`config.mk`:
```
export PLATFORM = ihp-sg13g2
export DESIGN_NAME = bin_to_bcd_converter
export DESIGN_NICKNAME = d
export VERILOG_FILES = /design/src/rtl/bin_to_bcd_converter.sv
export SDC_FILE = /design/constraint.sdc
export NUM_CORES = 1
export LEC_CHECK = 0
export ABC_AREA = 0
export ABC_CLOCK_PERIOD_IN_PS = 1300
export BUFFER_PORTS_ARGS = -buffer_cell sg13g2_buf_2
export CAP_MARGIN = 20
export CORE_ASPECT_RATIO = 0.8
export CORE_MARGIN = 30
export CORE_UTILIZATION = 60
export CTS_BUF_LIST = sg13g2_buf_4
export CTS_CLUSTER_DIAMETER = 120
export DETAILED_ROUTE_END_ITERATION = 10
export HOLD_SLACK_MARGIN = 0.12
export PLACE_DENSITY = 0.92
export SKIP_CTS_REPAIR_TIMING = 1
export SLEW_MARGIN = 20
export SYNTH_ARGS = -nofsm -noshare
export SYNTH_HDL_FRONTEND = slang
export SYNTH_SLANG_ARGS = --single-unit
```
`constraint.sdc`:
```
create_clock -name i_clk -period 1.3 [get_ports i_clk]
set_input_delay 0.065 -clock i_clk [delete_from_list [all_inputs] [get_ports i_clk]]
set_output_delay 0.065 -clock i_clk [all_outputs]
set_load 0.05 [all_outputs]
```
`src/rtl/bin_to_bcd_converter.sv`:
```
`default_nettype none
// ============================================================================
// Module      : bin_to_bcd_converter
// Description : Sequential shift-and-add-3 (double dabble) binary-to-BCD
//               converter, one input bit per clock. Produces a held, packed
//               BCD bus for the display controller; values that do not fit
//               in PARAM_DIGITS decimal digits saturate to all nines and
//               raise o_overflow.
// Revision    : 1.0 - initial release
// ============================================================================
module bin_to_bcd_converter #(
  parameter int PARAM_BIN_WIDTH = 14,
  parameter int PARAM_DIGITS    = 4
) (
  input  logic                        i_clk,
  input  logic                        i_rst_n,
  input  logic                        i_start,
  input  logic [PARAM_BIN_WIDTH-1:0]  i_bin,
  output logic                        o_busy,
  output logic                        o_done,
  output logic                        o_overflow,
  output logic [4*PARAM_DIGITS-1:0]   o_bcd
);

  localparam int BCD_W = 4 * PARAM_DIGITS;
  localparam int CAT_W = BCD_W + PARAM_BIN_WIDTH;
  localparam int CNT_W = $clog2(PARAM_BIN_WIDTH + 1);

  localparam logic [CNT_W-1:0] C_CNT_LOAD = CNT_W'(PARAM_BIN_WIDTH);
  localparam logic [CNT_W-1:0] C_CNT_ONE  = CNT_W'(1);
  localparam logic [BCD_W-1:0] C_NINES    = {PARAM_DIGITS{4'h9}};

  // Largest representable decimal value, 10^n - 1. Saturates to all ones
  // once 10^n no longer fits in 64 bits, in which case no input can overflow.
  function automatic logic [63:0] max_decimal(input int n);
    logic [63:0] p;
    logic        sat;
    p   = 64'd1;
    sat = 1'b0;
    for (int k = 0; k < n; k++) begin
      if (p > 64'd1844674407370955161) begin
        sat = 1'b1;
      end else begin
        p = p * 64'd10;
      end
    end
    return sat ? {64{1'b1}} : (p - 64'd1);
  endfunction

  localparam logic [63:0] C_MAX_DEC = max_decimal(PARAM_DIGITS);

  typedef enum logic [0:0] {
    S_IDLE  = 1'b0,
    S_SHIFT = 1'b1
  } state_t;

  state_t                state_q, state_d;
  logic [PARAM_BIN_WIDTH-1:0] bin_q, bin_d;
  logic [BCD_W-1:0]      scratch_q, scratch_d;
  logic [CNT_W-1:0]      cnt_q, cnt_d;
  logic                  pend_q, pend_d;
  logic [BCD_W-1:0]      bcd_q, bcd_d;
  logic                  ovf_q, ovf_d;
  logic                  busy_q, busy_d;
  logic                  done_q, done_d;

  logic [BCD_W-1:0]      w_adj;
  logic [CAT_W-1:0]      w_cat_sh;
  logic [63:0]           w_bin_ext;
  logic                  w_ovf;

  // Add-3 correction on every scratch digit of 5 or more before the shift
  for (genvar g = 0; g < PARAM_DIGITS; g++) begin : g_digit_adj
    assign w_adj[4*g +: 4] = (scratch_q[4*g +: 4] >= 4'd5) ?
                             (scratch_q[4*g +: 4] + 4'd3) :
                             scratch_q[4*g +: 4];
  end

  // Combined {scratch, binary} left shift; top scratch bit falls off, which
  // only matters when the value overflows and is then replaced by all nines
  assign w_cat_sh  = {w_adj, bin_q} << 1;
  // Binary input widths are assumed to be at most 64 bits for the range check
  assign w_bin_ext = 64'(i_bin);
  assign w_ovf     = (w_bin_ext > C_MAX_DEC);

  // State and datapath registers, cleared asynchronously
  always_ff @(posedge i_clk or negedge i_rst_n) begin
    if (!i_rst_n) begin
      state_q   <= S_IDLE;
      bin_q     <= '0;
      scratch_q <= '0;
      cnt_q     <= '0;
      pend_q    <= 1'b0;
      bcd_q     <= '0;
      ovf_q     <= 1'b0;
      busy_q    <= 1'b0;
      done_q    <= 1'b0;
    end else begin
      state_q   <= state_d;
      bin_q     <= bin_d;
      scratch_q <= scratch_d;
      cnt_q     <= cnt_d;
      pend_q    <= pend_d;
      bcd_q     <= bcd_d;
      ovf_q     <= ovf_d;
      busy_q    <= busy_d;
      done_q    <= done_d;
    end
  end

  // Next-state: capture on start, one dabble step per SHIFT cycle, publish
  // the result on the final step; starts during SHIFT are ignored
  always_comb begin
    state_d   = state_q;
    bin_d     = bin_q;
    scratch_d = scratch_q;
    cnt_d     = cnt_q;
    pend_d    = pend_q;
    bcd_d     = bcd_q;
    ovf_d     = ovf_q;
    busy_d    = busy_q;
    done_d    = 1'b0;

    case (state_q)
      S_IDLE: begin
        if (i_start) begin
          bin_d     = i_bin;
          scratch_d = '0;
          cnt_d     = C_CNT_LOAD;
          pend_d    = w_ovf;
          busy_d    = 1'b1;
          state_d   = S_SHIFT;
        end
      end
      S_SHIFT: begin
        scratch_d = w_cat_sh[CAT_W-1 -: BCD_W];
        bin_d     = w_cat_sh[PARAM_BIN_WIDTH-1:0];
        cnt_d     = cnt_q - C_CNT_ONE;
        if (cnt_q == C_CNT_ONE) begin
          bcd_d   = pend_q ? C_NINES : w_cat_sh[CAT_W-1 -: BCD_W];
          ovf_d   = pend_q;
          done_d  = 1'b1;
          busy_d  = 1'b0;
          state_d = S_IDLE;
        end
      end
      default: begin
        state_d = S_IDLE;
      end
    endcase
  end

  assign o_busy     = busy_q;
  assign o_done     = done_q;
  assign o_overflow = ovf_q;
  assign o_bcd      = bcd_q;

endmodule
`default_nettype wire

```
`ihp-sg13g2_excerpts/config.mk`:
```
# Some lines of ihp-sg13g2/config.mk
# A value set with ?= is a default, which the design's own settings replace.
export DONT_USE_CELLS += \
sg13g2_lgcp_1 \
sg13g2_sighold \
sg13g2_slgcp_1 \
sg13g2_dfrbp_2
export MIN_ROUTING_LAYER    ?= Metal2
export MAX_ROUTING_LAYER    ?= Metal5
```
`ihp-sg13g2_excerpts/tech.lef`:
```
# Some lines of ihp-sg13g2/lef/sg13g2_tech.lef
LAYER Metal1
  TYPE ROUTING ;
  DIRECTION HORIZONTAL ;
  PITCH 0.42 ;
  WIDTH 0.16 ;
END Metal1
LAYER Metal2
  TYPE ROUTING ;
  DIRECTION VERTICAL ;
  PITCH 0.48 ;
  WIDTH 0.20 ;
END Metal2
LAYER Metal3
  TYPE ROUTING ;
  DIRECTION HORIZONTAL ;
  PITCH 0.42 ;
  WIDTH 0.20 ;
END Metal3
LAYER Metal4
  TYPE ROUTING ;
  DIRECTION VERTICAL ;
  PITCH 0.48 ;
  WIDTH 0.20 ;
END Metal4
LAYER Metal5
  TYPE ROUTING ;
  DIRECTION HORIZONTAL ;
  PITCH 0.42 ;
  WIDTH 0.20 ;
END Metal5
# Some lines of ihp-sg13g2/lef/sg13g2_stdcell.lef
SITE CoreSite
  CLASS CORE ;
  SIZE 0.48 BY 3.78 ;
END CoreSite
```
`ihp-sg13g2_excerpts/setRC.tcl`:
```
# Some lines of ihp-sg13g2/setRC.tcl
# kohm/um and pF/um, for estimates until the routed wires are extracted.
set_layer_rc -layer Metal2 -resistance 2.53519E-03 -capacitance 1.69121E-04
set_layer_rc -layer Metal3 -resistance 1.54329E-03 -capacitance 1.82832E-04
set_layer_rc -layer Metal4 -resistance 6.31424E-04 -capacitance 1.66454E-04
set_layer_rc -layer Metal5 -resistance 6.84051E-04 -capacitance 8.57431E-05
set_wire_rc -signal -resistance 2.07259E-03 -capacitance 1.73072E-04
set_wire_rc -clock -resistance 2.48603E-03 -capacitance 1.44812E-04
```
`ihp-sg13g2_excerpts/cells.lib`:
```
/* An excerpt, not the whole library; the values are those that the flow read. Cells: for some kinds
   of gate, the type with the most instances after synthesis. It also covers part of the worst setup
   path after synthesis. Some of that path's arcs have their delay table, with only the index points
   near the path's slews and loads. Further tables are examples, with their first few index points
   only. Other cells, attributes and tables are omitted. */
/* ihp-sg13g2/lib/sg13g2_stdcell_typ_1p20V_25C.lib */
library (sg13g2_stdcell_typ_1p20V_25C) {
  delay_model : table_lookup;
  capacitive_load_unit (1,pf);
  leakage_power_unit : "1pW";
  time_unit : "1ns";
  voltage_unit : "1V";
  nom_temperature : 25;
  nom_voltage : 1.2;
  operating_conditions (sg13g2_stdcell_typ_1p20V_25C) {
    process : 1;
    temperature : 25;
    voltage : 1.2;
  }
  lu_table_template (TIMING_DELAY_7x7ds1) {
    variable_1 : input_net_transition;
    variable_2 : total_output_net_capacitance;
  }
  power_lut_template (passive_POWER_7x1ds1) {
    variable_1 : input_transition_time;
  }
  cell (sg13g2_a21oi_1) {
    area : 9.072;
    cell_leakage_power : 114.477;
    pin (Y) {
      direction : "output";
      function : "!((A1*A2)+B1)";
    }
    pin (A1) {
      direction : "input";
      capacitance : 0.00301392;
    }
    pin (A2) {
      direction : "input";
      capacitance : 0.00304949;
    }
    pin (B1) {
      direction : "input";
      capacitance : 0.00287829;
    }
  }
  cell (sg13g2_buf_2) {
    area : 9.072;
    pin (X) {
      direction : "output";
      function : "A";
      timing () {
        related_pin : "A";
        timing_sense : positive_unate;
        timing_type : combinational;
        cell_rise (TIMING_DELAY_7x7ds1) {
          index_1 ("0.0186, 0.0966, 0.174");
          index_2 ("0.001, 0.0468");
          values ( \
            "0.0560683, 0.126202", \
            "0.0935084, 0.164723", \
            "0.117733, 0.190429" \
          );
        }
      }
    }
    pin (A) {
      direction : "input";
      capacitance : 0.00261926;
    }
  }
  cell (sg13g2_dfrbpq_1) {
    area : 48.9888;
    cell_leakage_power : 510.516;
    pin (Q) {
      direction : "output";
      function : "IQ";
      timing () {
        related_pin : "CLK";
        timing_sense : non_unate;
        timing_type : rising_edge;
        cell_rise (TIMING_DELAY_7x7ds1) {
          index_1 ("0.0186, 0.0966, 0.174");
          index_2 ("0.001, 0.0234");
          values ( \
            "0.156312, 0.221556", \
            "0.193883, 0.259702", \
            "0.219552, 0.28525" \
          );
        }
      }
    }
    pin (CLK) {
      direction : "input";
      capacitance : 0.00276968;
      internal_power () {
        rise_power (passive_POWER_7x1ds1) {
          index_1 ("0.0186, 0.0966");
          values ( \
            "0.0110468, 0.0106605" \
          );
        }
      }
    }
    pin (D) {
      direction : "input";
      capacitance : 0.00141962;
    }
    pin (RESET_B) {
      direction : "input";
      capacitance : 0.00508666;
    }
    ff (IQ,IQN) {
      clear : "RESET_B'";
      clocked_on : "CLK";
      next_state : "D";
    }
  }
  cell (sg13g2_inv_1) {
    area : 5.4432;
    cell_leakage_power : 63.0032;
    pin (Y) {
      direction : "output";
      function : "!(A)";
    }
    pin (A) {
      direction : "input";
      capacitance : 0.00286745;
    }
  }
  cell (sg13g2_nand2_1) {
    area : 7.2576;
    cell_leakage_power : 81.2456;
    pin (Y) {
      direction : "output";
      function : "!(A*B)";
      timing () {
        related_pin : "A";
        timing_sense : negative_unate;
        timing_type : combinational;
        cell_fall (TIMING_DELAY_7x7ds1) {
          index_1 ("0.0186, 0.0966, 0.174");
          index_2 ("0.001, 0.0234, 0.039");
          values ( \
            "0.0301493, 0.124142, 0.187883", \
            "0.0529312, 0.165599, 0.230177", \
            "0.0657727, 0.201198, 0.27019" \
          );
        }
      }
    }
    pin (A) {
      direction : "input";
      capacitance : 0.00288593;
    }
    pin (B) {
      direction : "input";
      capacitance : 0.00297812;
    }
  }
  cell (sg13g2_o21ai_1) {
    area : 9.072;
    cell_leakage_power : 126.64;
    pin (Y) {
      direction : "output";
      function : "!((A1+A2)*B1)";
      timing () {
        related_pin : "A2";
        timing_sense : negative_unate;
        timing_type : combinational;
        cell_fall (TIMING_DELAY_7x7ds1) {
          index_1 ("0.0186, 0.0966");
          index_2 ("0.001, 0.0234, 0.039");
          values ( \
            "0.0393224, 0.133673, 0.19786", \
            "0.0625656, 0.168741, 0.233757" \
          );
        }
      }
    }
    pin (A1) {
      direction : "input";
      capacitance : 0.00337155;
    }
    pin (A2) {
      direction : "input";
      capacitance : 0.0033406;
    }
    pin (B1) {
      direction : "input";
      capacitance : 0.00320963;
    }
  }
}
```
Use of the excerpt's cells after synthesis:

Cells by type
* dfrbpq_1: number 55, area of all instances 2694.4 um^2
* o21ai_1: number 52, area of all instances 471.7 um^2
* nand2_1: number 37, area of all instances 268.5 um^2
* inv_1: number 20, area of all instances 108.9 um^2
* a21oi_1: number 19, area of all instances 172.4 um^2
* buf_2: number 2, area of all instances 18.1 um^2
* types not in the excerpt (19): number 113, area of all instances 1173.6 um^2
* all cells: number 298, area of all instances 4907.6 um^2

Slew, load and delay along the worst setup path after synthesis:

No wires, ideal clock.

* path type: flip-flop to flip-flop
* clock arrival at the launching flip-flop: 0.0000 ns

Arcs
* dfrbpq_1: pins CLK -> Q, edges rise -> rise, input transition 0.0000 ns, load 0.0087 pF, arc delay 0.1698 ns, output arrival 0.1698 ns
* buf_8: pins A -> X, edges rise -> rise, input transition 0.0467 ns, load 0.0251 pF, arc delay 0.0790 ns, output arrival 0.2487 ns
* nand2_1: pins A -> Y, edges rise -> fall, input transition 0.0272 ns, load 0.0054 pF, arc delay 0.0513 ns, output arrival 0.3001 ns
* nor4_2: pins D -> Y, edges fall -> rise, input transition 0.0504 ns, load 0.0076 pF, arc delay 0.1124 ns, output arrival 0.4125 ns
* buf_2: pins A -> X, edges rise -> rise, input transition 0.1280 ns, load 0.0299 pF, arc delay 0.1487 ns, output arrival 0.5611 ns
* buf_4: pins A -> X, edges rise -> rise, input transition 0.0737 ns, load 0.0326 pF, arc delay 0.1265 ns, output arrival 0.6876 ns
* o21ai_1: pins A2 -> Y, edges rise -> fall, input transition 0.0509 ns, load 0.0014 pF, arc delay 0.0509 ns, output arrival 0.7384 ns

* arrival: 0.7384 ns
* data required time: 1.1777 ns
* slack: 0.4393 ns

==> flow_metrics.tcl <==
set metrics [dict create \
    comb_power_share_pct 33.7 \
    pin_count 36 \
    endpoint_kind "flop" \
    dpl-instance-area_um2 5330 \
    wl_per_cell_um 22.9 \
    crit_fanout 2 \
    ys_seq_area_share_pct 54.9 \
    grt-ovfl-total 0 \
    first_iter_violations 107 \
    power_mw 6.43 \
    skew_ns 0.00561 \
    avgSynthCellArea_um2 16.5 \
    dr.pass1.iters 4 \
    crit_required_ns 1.41 \
    hold_viol_final 0 \
    clkTransAtPathRegs_ns 0.05 \
    antenna_found_initial 0 \
    grt_pass1_wl_mm 13.2 \
    design.core.area_um2 8000 \
    cp_slowest_cell "dlygate4sd3_1" \
    postRouteAntennaNets 0 \
    synth_fp_nets 315 \
    cts_buffer_depth 2 \
    synthMuxAreaShare_pct 2.96 \
    area_delta_synth_final_pct 16.9 \
    hold_path.class "input port to flop" \
    swShare_pct 30.7 \
    grt_pass1_vias 2167 \
    setup_violations 1 \
    wl_metal3_mm 3.81 \
    path_buf_inv 4 \
    p_leak_nw 179 \
    drv_slew 0 \
    outcome "complete, but fails checks" \
    p_int_mw 4.45 \
    dieArea_um2 22700 \
    fp.dieW_um 161 \
    worstSetupStartpoint "i_bin[13]" \
    cp.arrival_ns 1.42 \
    path_cells "dlygate4sd3_1 -> buf_2 -> nand2_1 -> dlygate4sd3_1 -> o21ai_1 -> dlygate4sd3_1" \
    drive_gt1_share_pct 12.7 \
    synthXorXnorAreaFrac_pct 1.77 \
    synth_cell_type_count 25 \
    synth-main-ff-cell "dfrbpq_1" \
    critPathLaunchType "input port" \
    place_congestion 0.533 \
    wirelength_mm 8.63 \
    fp.dieH_um 141 \
    grt_max_degree 9 \
    p_switching_mw 1.97 \
    synth_comb_area_leader "simple AND/OR/NAND/NOR gates" \
    fin_crit_ns 1.31 \
    std_cell_rows 21 \
    dpl_worst_slack_ns 0.208 \
    port_buffers 35 \
    tightest_slew_ns 0.212 \
    via_per_inst 5.85 \
    syn_area_um2 4910 \
    stdcell_area_um2 5740 \
    p_per_area_nw_per_um2 1120 \
    violations "setup timing" \
    clockPowerShare_pct 8.9 \
    maxSlewHeadroom_pct 91.5 \
    cts_made_buffers 9 \
    grt_usage_pct 5.02 \
    reg2reg_from "state_q$_DFF_PN0_" \
    yosysWarnings 1 \
    place_hpwl_mm 6.61 \
    register_area_um2 2690 \
    drc 0 \
    crit_top_cell "dlygate4sd3_1" \
    synthSimpleGateAreaFrac_pct 18.4 \
    pwr-share-seq_pct 57.4 \
    cts-root-buf "buf_4" \
    htreeDepth 3 \
    vdd_drop_max_v 0.00809 \
    cts.sinks 55 \
    initial_core_util_pct 61.3 \
    final_cells 377 \
    cp_top_family "buffers and inverters" \
    drv_cap 0 \
    layout_setup_ws_ns -0.00926 \
    post-place-cells 350 \
    cpPeakStageDelay_ns 0.40 \
    synth_compound_area_share_pct 16.7 \
    insertion_delay_ns 0.23 \
    tapCellCount 0 \
    drt-metal2-wl_mm 4.62 \
    crit_type "input port to flop" \
    vias 2206 \
    syn_inst 298 \
    fmax_mhz 764 \
    drv_fanout 0 \
    cts_tree "done" \
    nFillCells 356 \
    fin_crit_sh_pct 101 \
    min_from "i_start" \
    num_antenna_cells 0 \
    finalNetCount 395 \
    wl_metal4_um 208 \
    holdWs_ns 0.129 \
    ys_ff_latch 55 \
    multi_input_area_um2 1950 \
]
cell type report:
cell class | instances | share of cell area, %
timing repair buffer | 86 | 14.7
inverter | 20 | 1.90
multi-input combinational | 206 | 34.0
sequential | 55 | 46.9
clock inverter | 1 | 0.0948
clock buffer | 9 | 2.28
power groups by stage:
stage,clock network (mW),registers (mW),logic [mW]
3_3_place_gp,0,3.68,2.05
5_1_grt,0.653,3.75,2.38
3_5_place_dp,0,3.71,2.12
4_1_cts,0.593,3.69,2.13
2_1_floorplan,0,3.98,1.23
6_report,0.574,3.69,2.16
metrics by stage:
step,util (%),setup TNS (ns)
detailed placement,66.6,0
floorplan,-,0
finish,71.7,-0.00926
global route,71.7,-0.0195
global placement,66.6,0
CTS,68.3,0
cell families after synthesis:
logic type | Yosys count
AOI/OAI and AO/OA | 86
xor gates and xnor gates | 6
buffers and inverters | 37
DFF | 55
muxes | 8
and+or+nand+nor | 106
sequential cells by signal, summed over array words and instances, names as in the netlist:
name	flops
o_bcd	16
o_busy	1
bin_q	14
cnt_q	4
scratch_q	16
state_q	1
o_done	1
o_overflow	1
pend_q	1
worst register-to-register path, stage by stage (launching register included):
cell and delay, ns:
dfrbpq_1 0.22, buf_1 0.18, buf_1 0.18, buf_1 0.15
buf_1 0.16, nand2_1 0.07, o21ai_1 0.04
synthesized netlist by cell type, types with 2 or more instances:
library cell	instances	area, um^2
dfrbpq_1	55	2690
o21ai_1	52	472
nand2_1	37	269
inv_1	20	109
a21oi_1	19	172
and2_1	14	127
buf_1	13	94.3
nand2b_1	12	109
nor2_1	12	87.1
nor2b_1	12	109
a22oi_1	9	97.6
mux2_1	8	145
nand3_1	7	63.5
a21o_1	6	76.2
xnor2_1	5	72.6
nand3b_1	3	38.1
nor3_1	3	27.2
or2_1	3	27.2
buf_2	2	18.1
final timing paths:
kind                       cells past startpoint                     to  slack [ns]
setup / recovery                               6     pend_q$_DFFE_PN0P_      -0.009
hold / removal                                 3     o_busy$_DFFE_PN0P_        0.13
setup reg to reg                               6   bin_q[7]$_DFFE_PN0P_        0.18
hold reg to reg                                2  o_bcd[10]$_DFFE_PN0P_        0.29
max in group asynchronous                      4   o_bcd[9]$_DFFE_PN0P_        0.44
min in group asynchronous                      2   bin_q[0]$_DFFE_PN0P_        0.43
per-layer routing:
metal,global-route usage [%],vias up,part of all wire [%]
Metal1,-,1201,-
Metal2,11.6,953,53
Metal3,8.83,52,44
Metal5,0,-,0
Metal4,0,0,2.4
layout by cell type, fill, tap and decap left out, types with 5 or more instances in the layout:
master / count
dfrbpq_1: 55
o21ai_1: 52
nand2_1: 37
buf_2: 37
buf_1: 32
inv_1: 21
a21oi_1: 19
dlygate4sd3_1: 17
and2_1: 14
nor2_1: 12
nand2b_1: 12
nor2b_1: 12
a22oi_1: 9
buf_4: 9
mux2_1: 8
nand3_1: 7
a21o_1: 6
xnor2_1: 5
(Power assumes the default switching activity.)
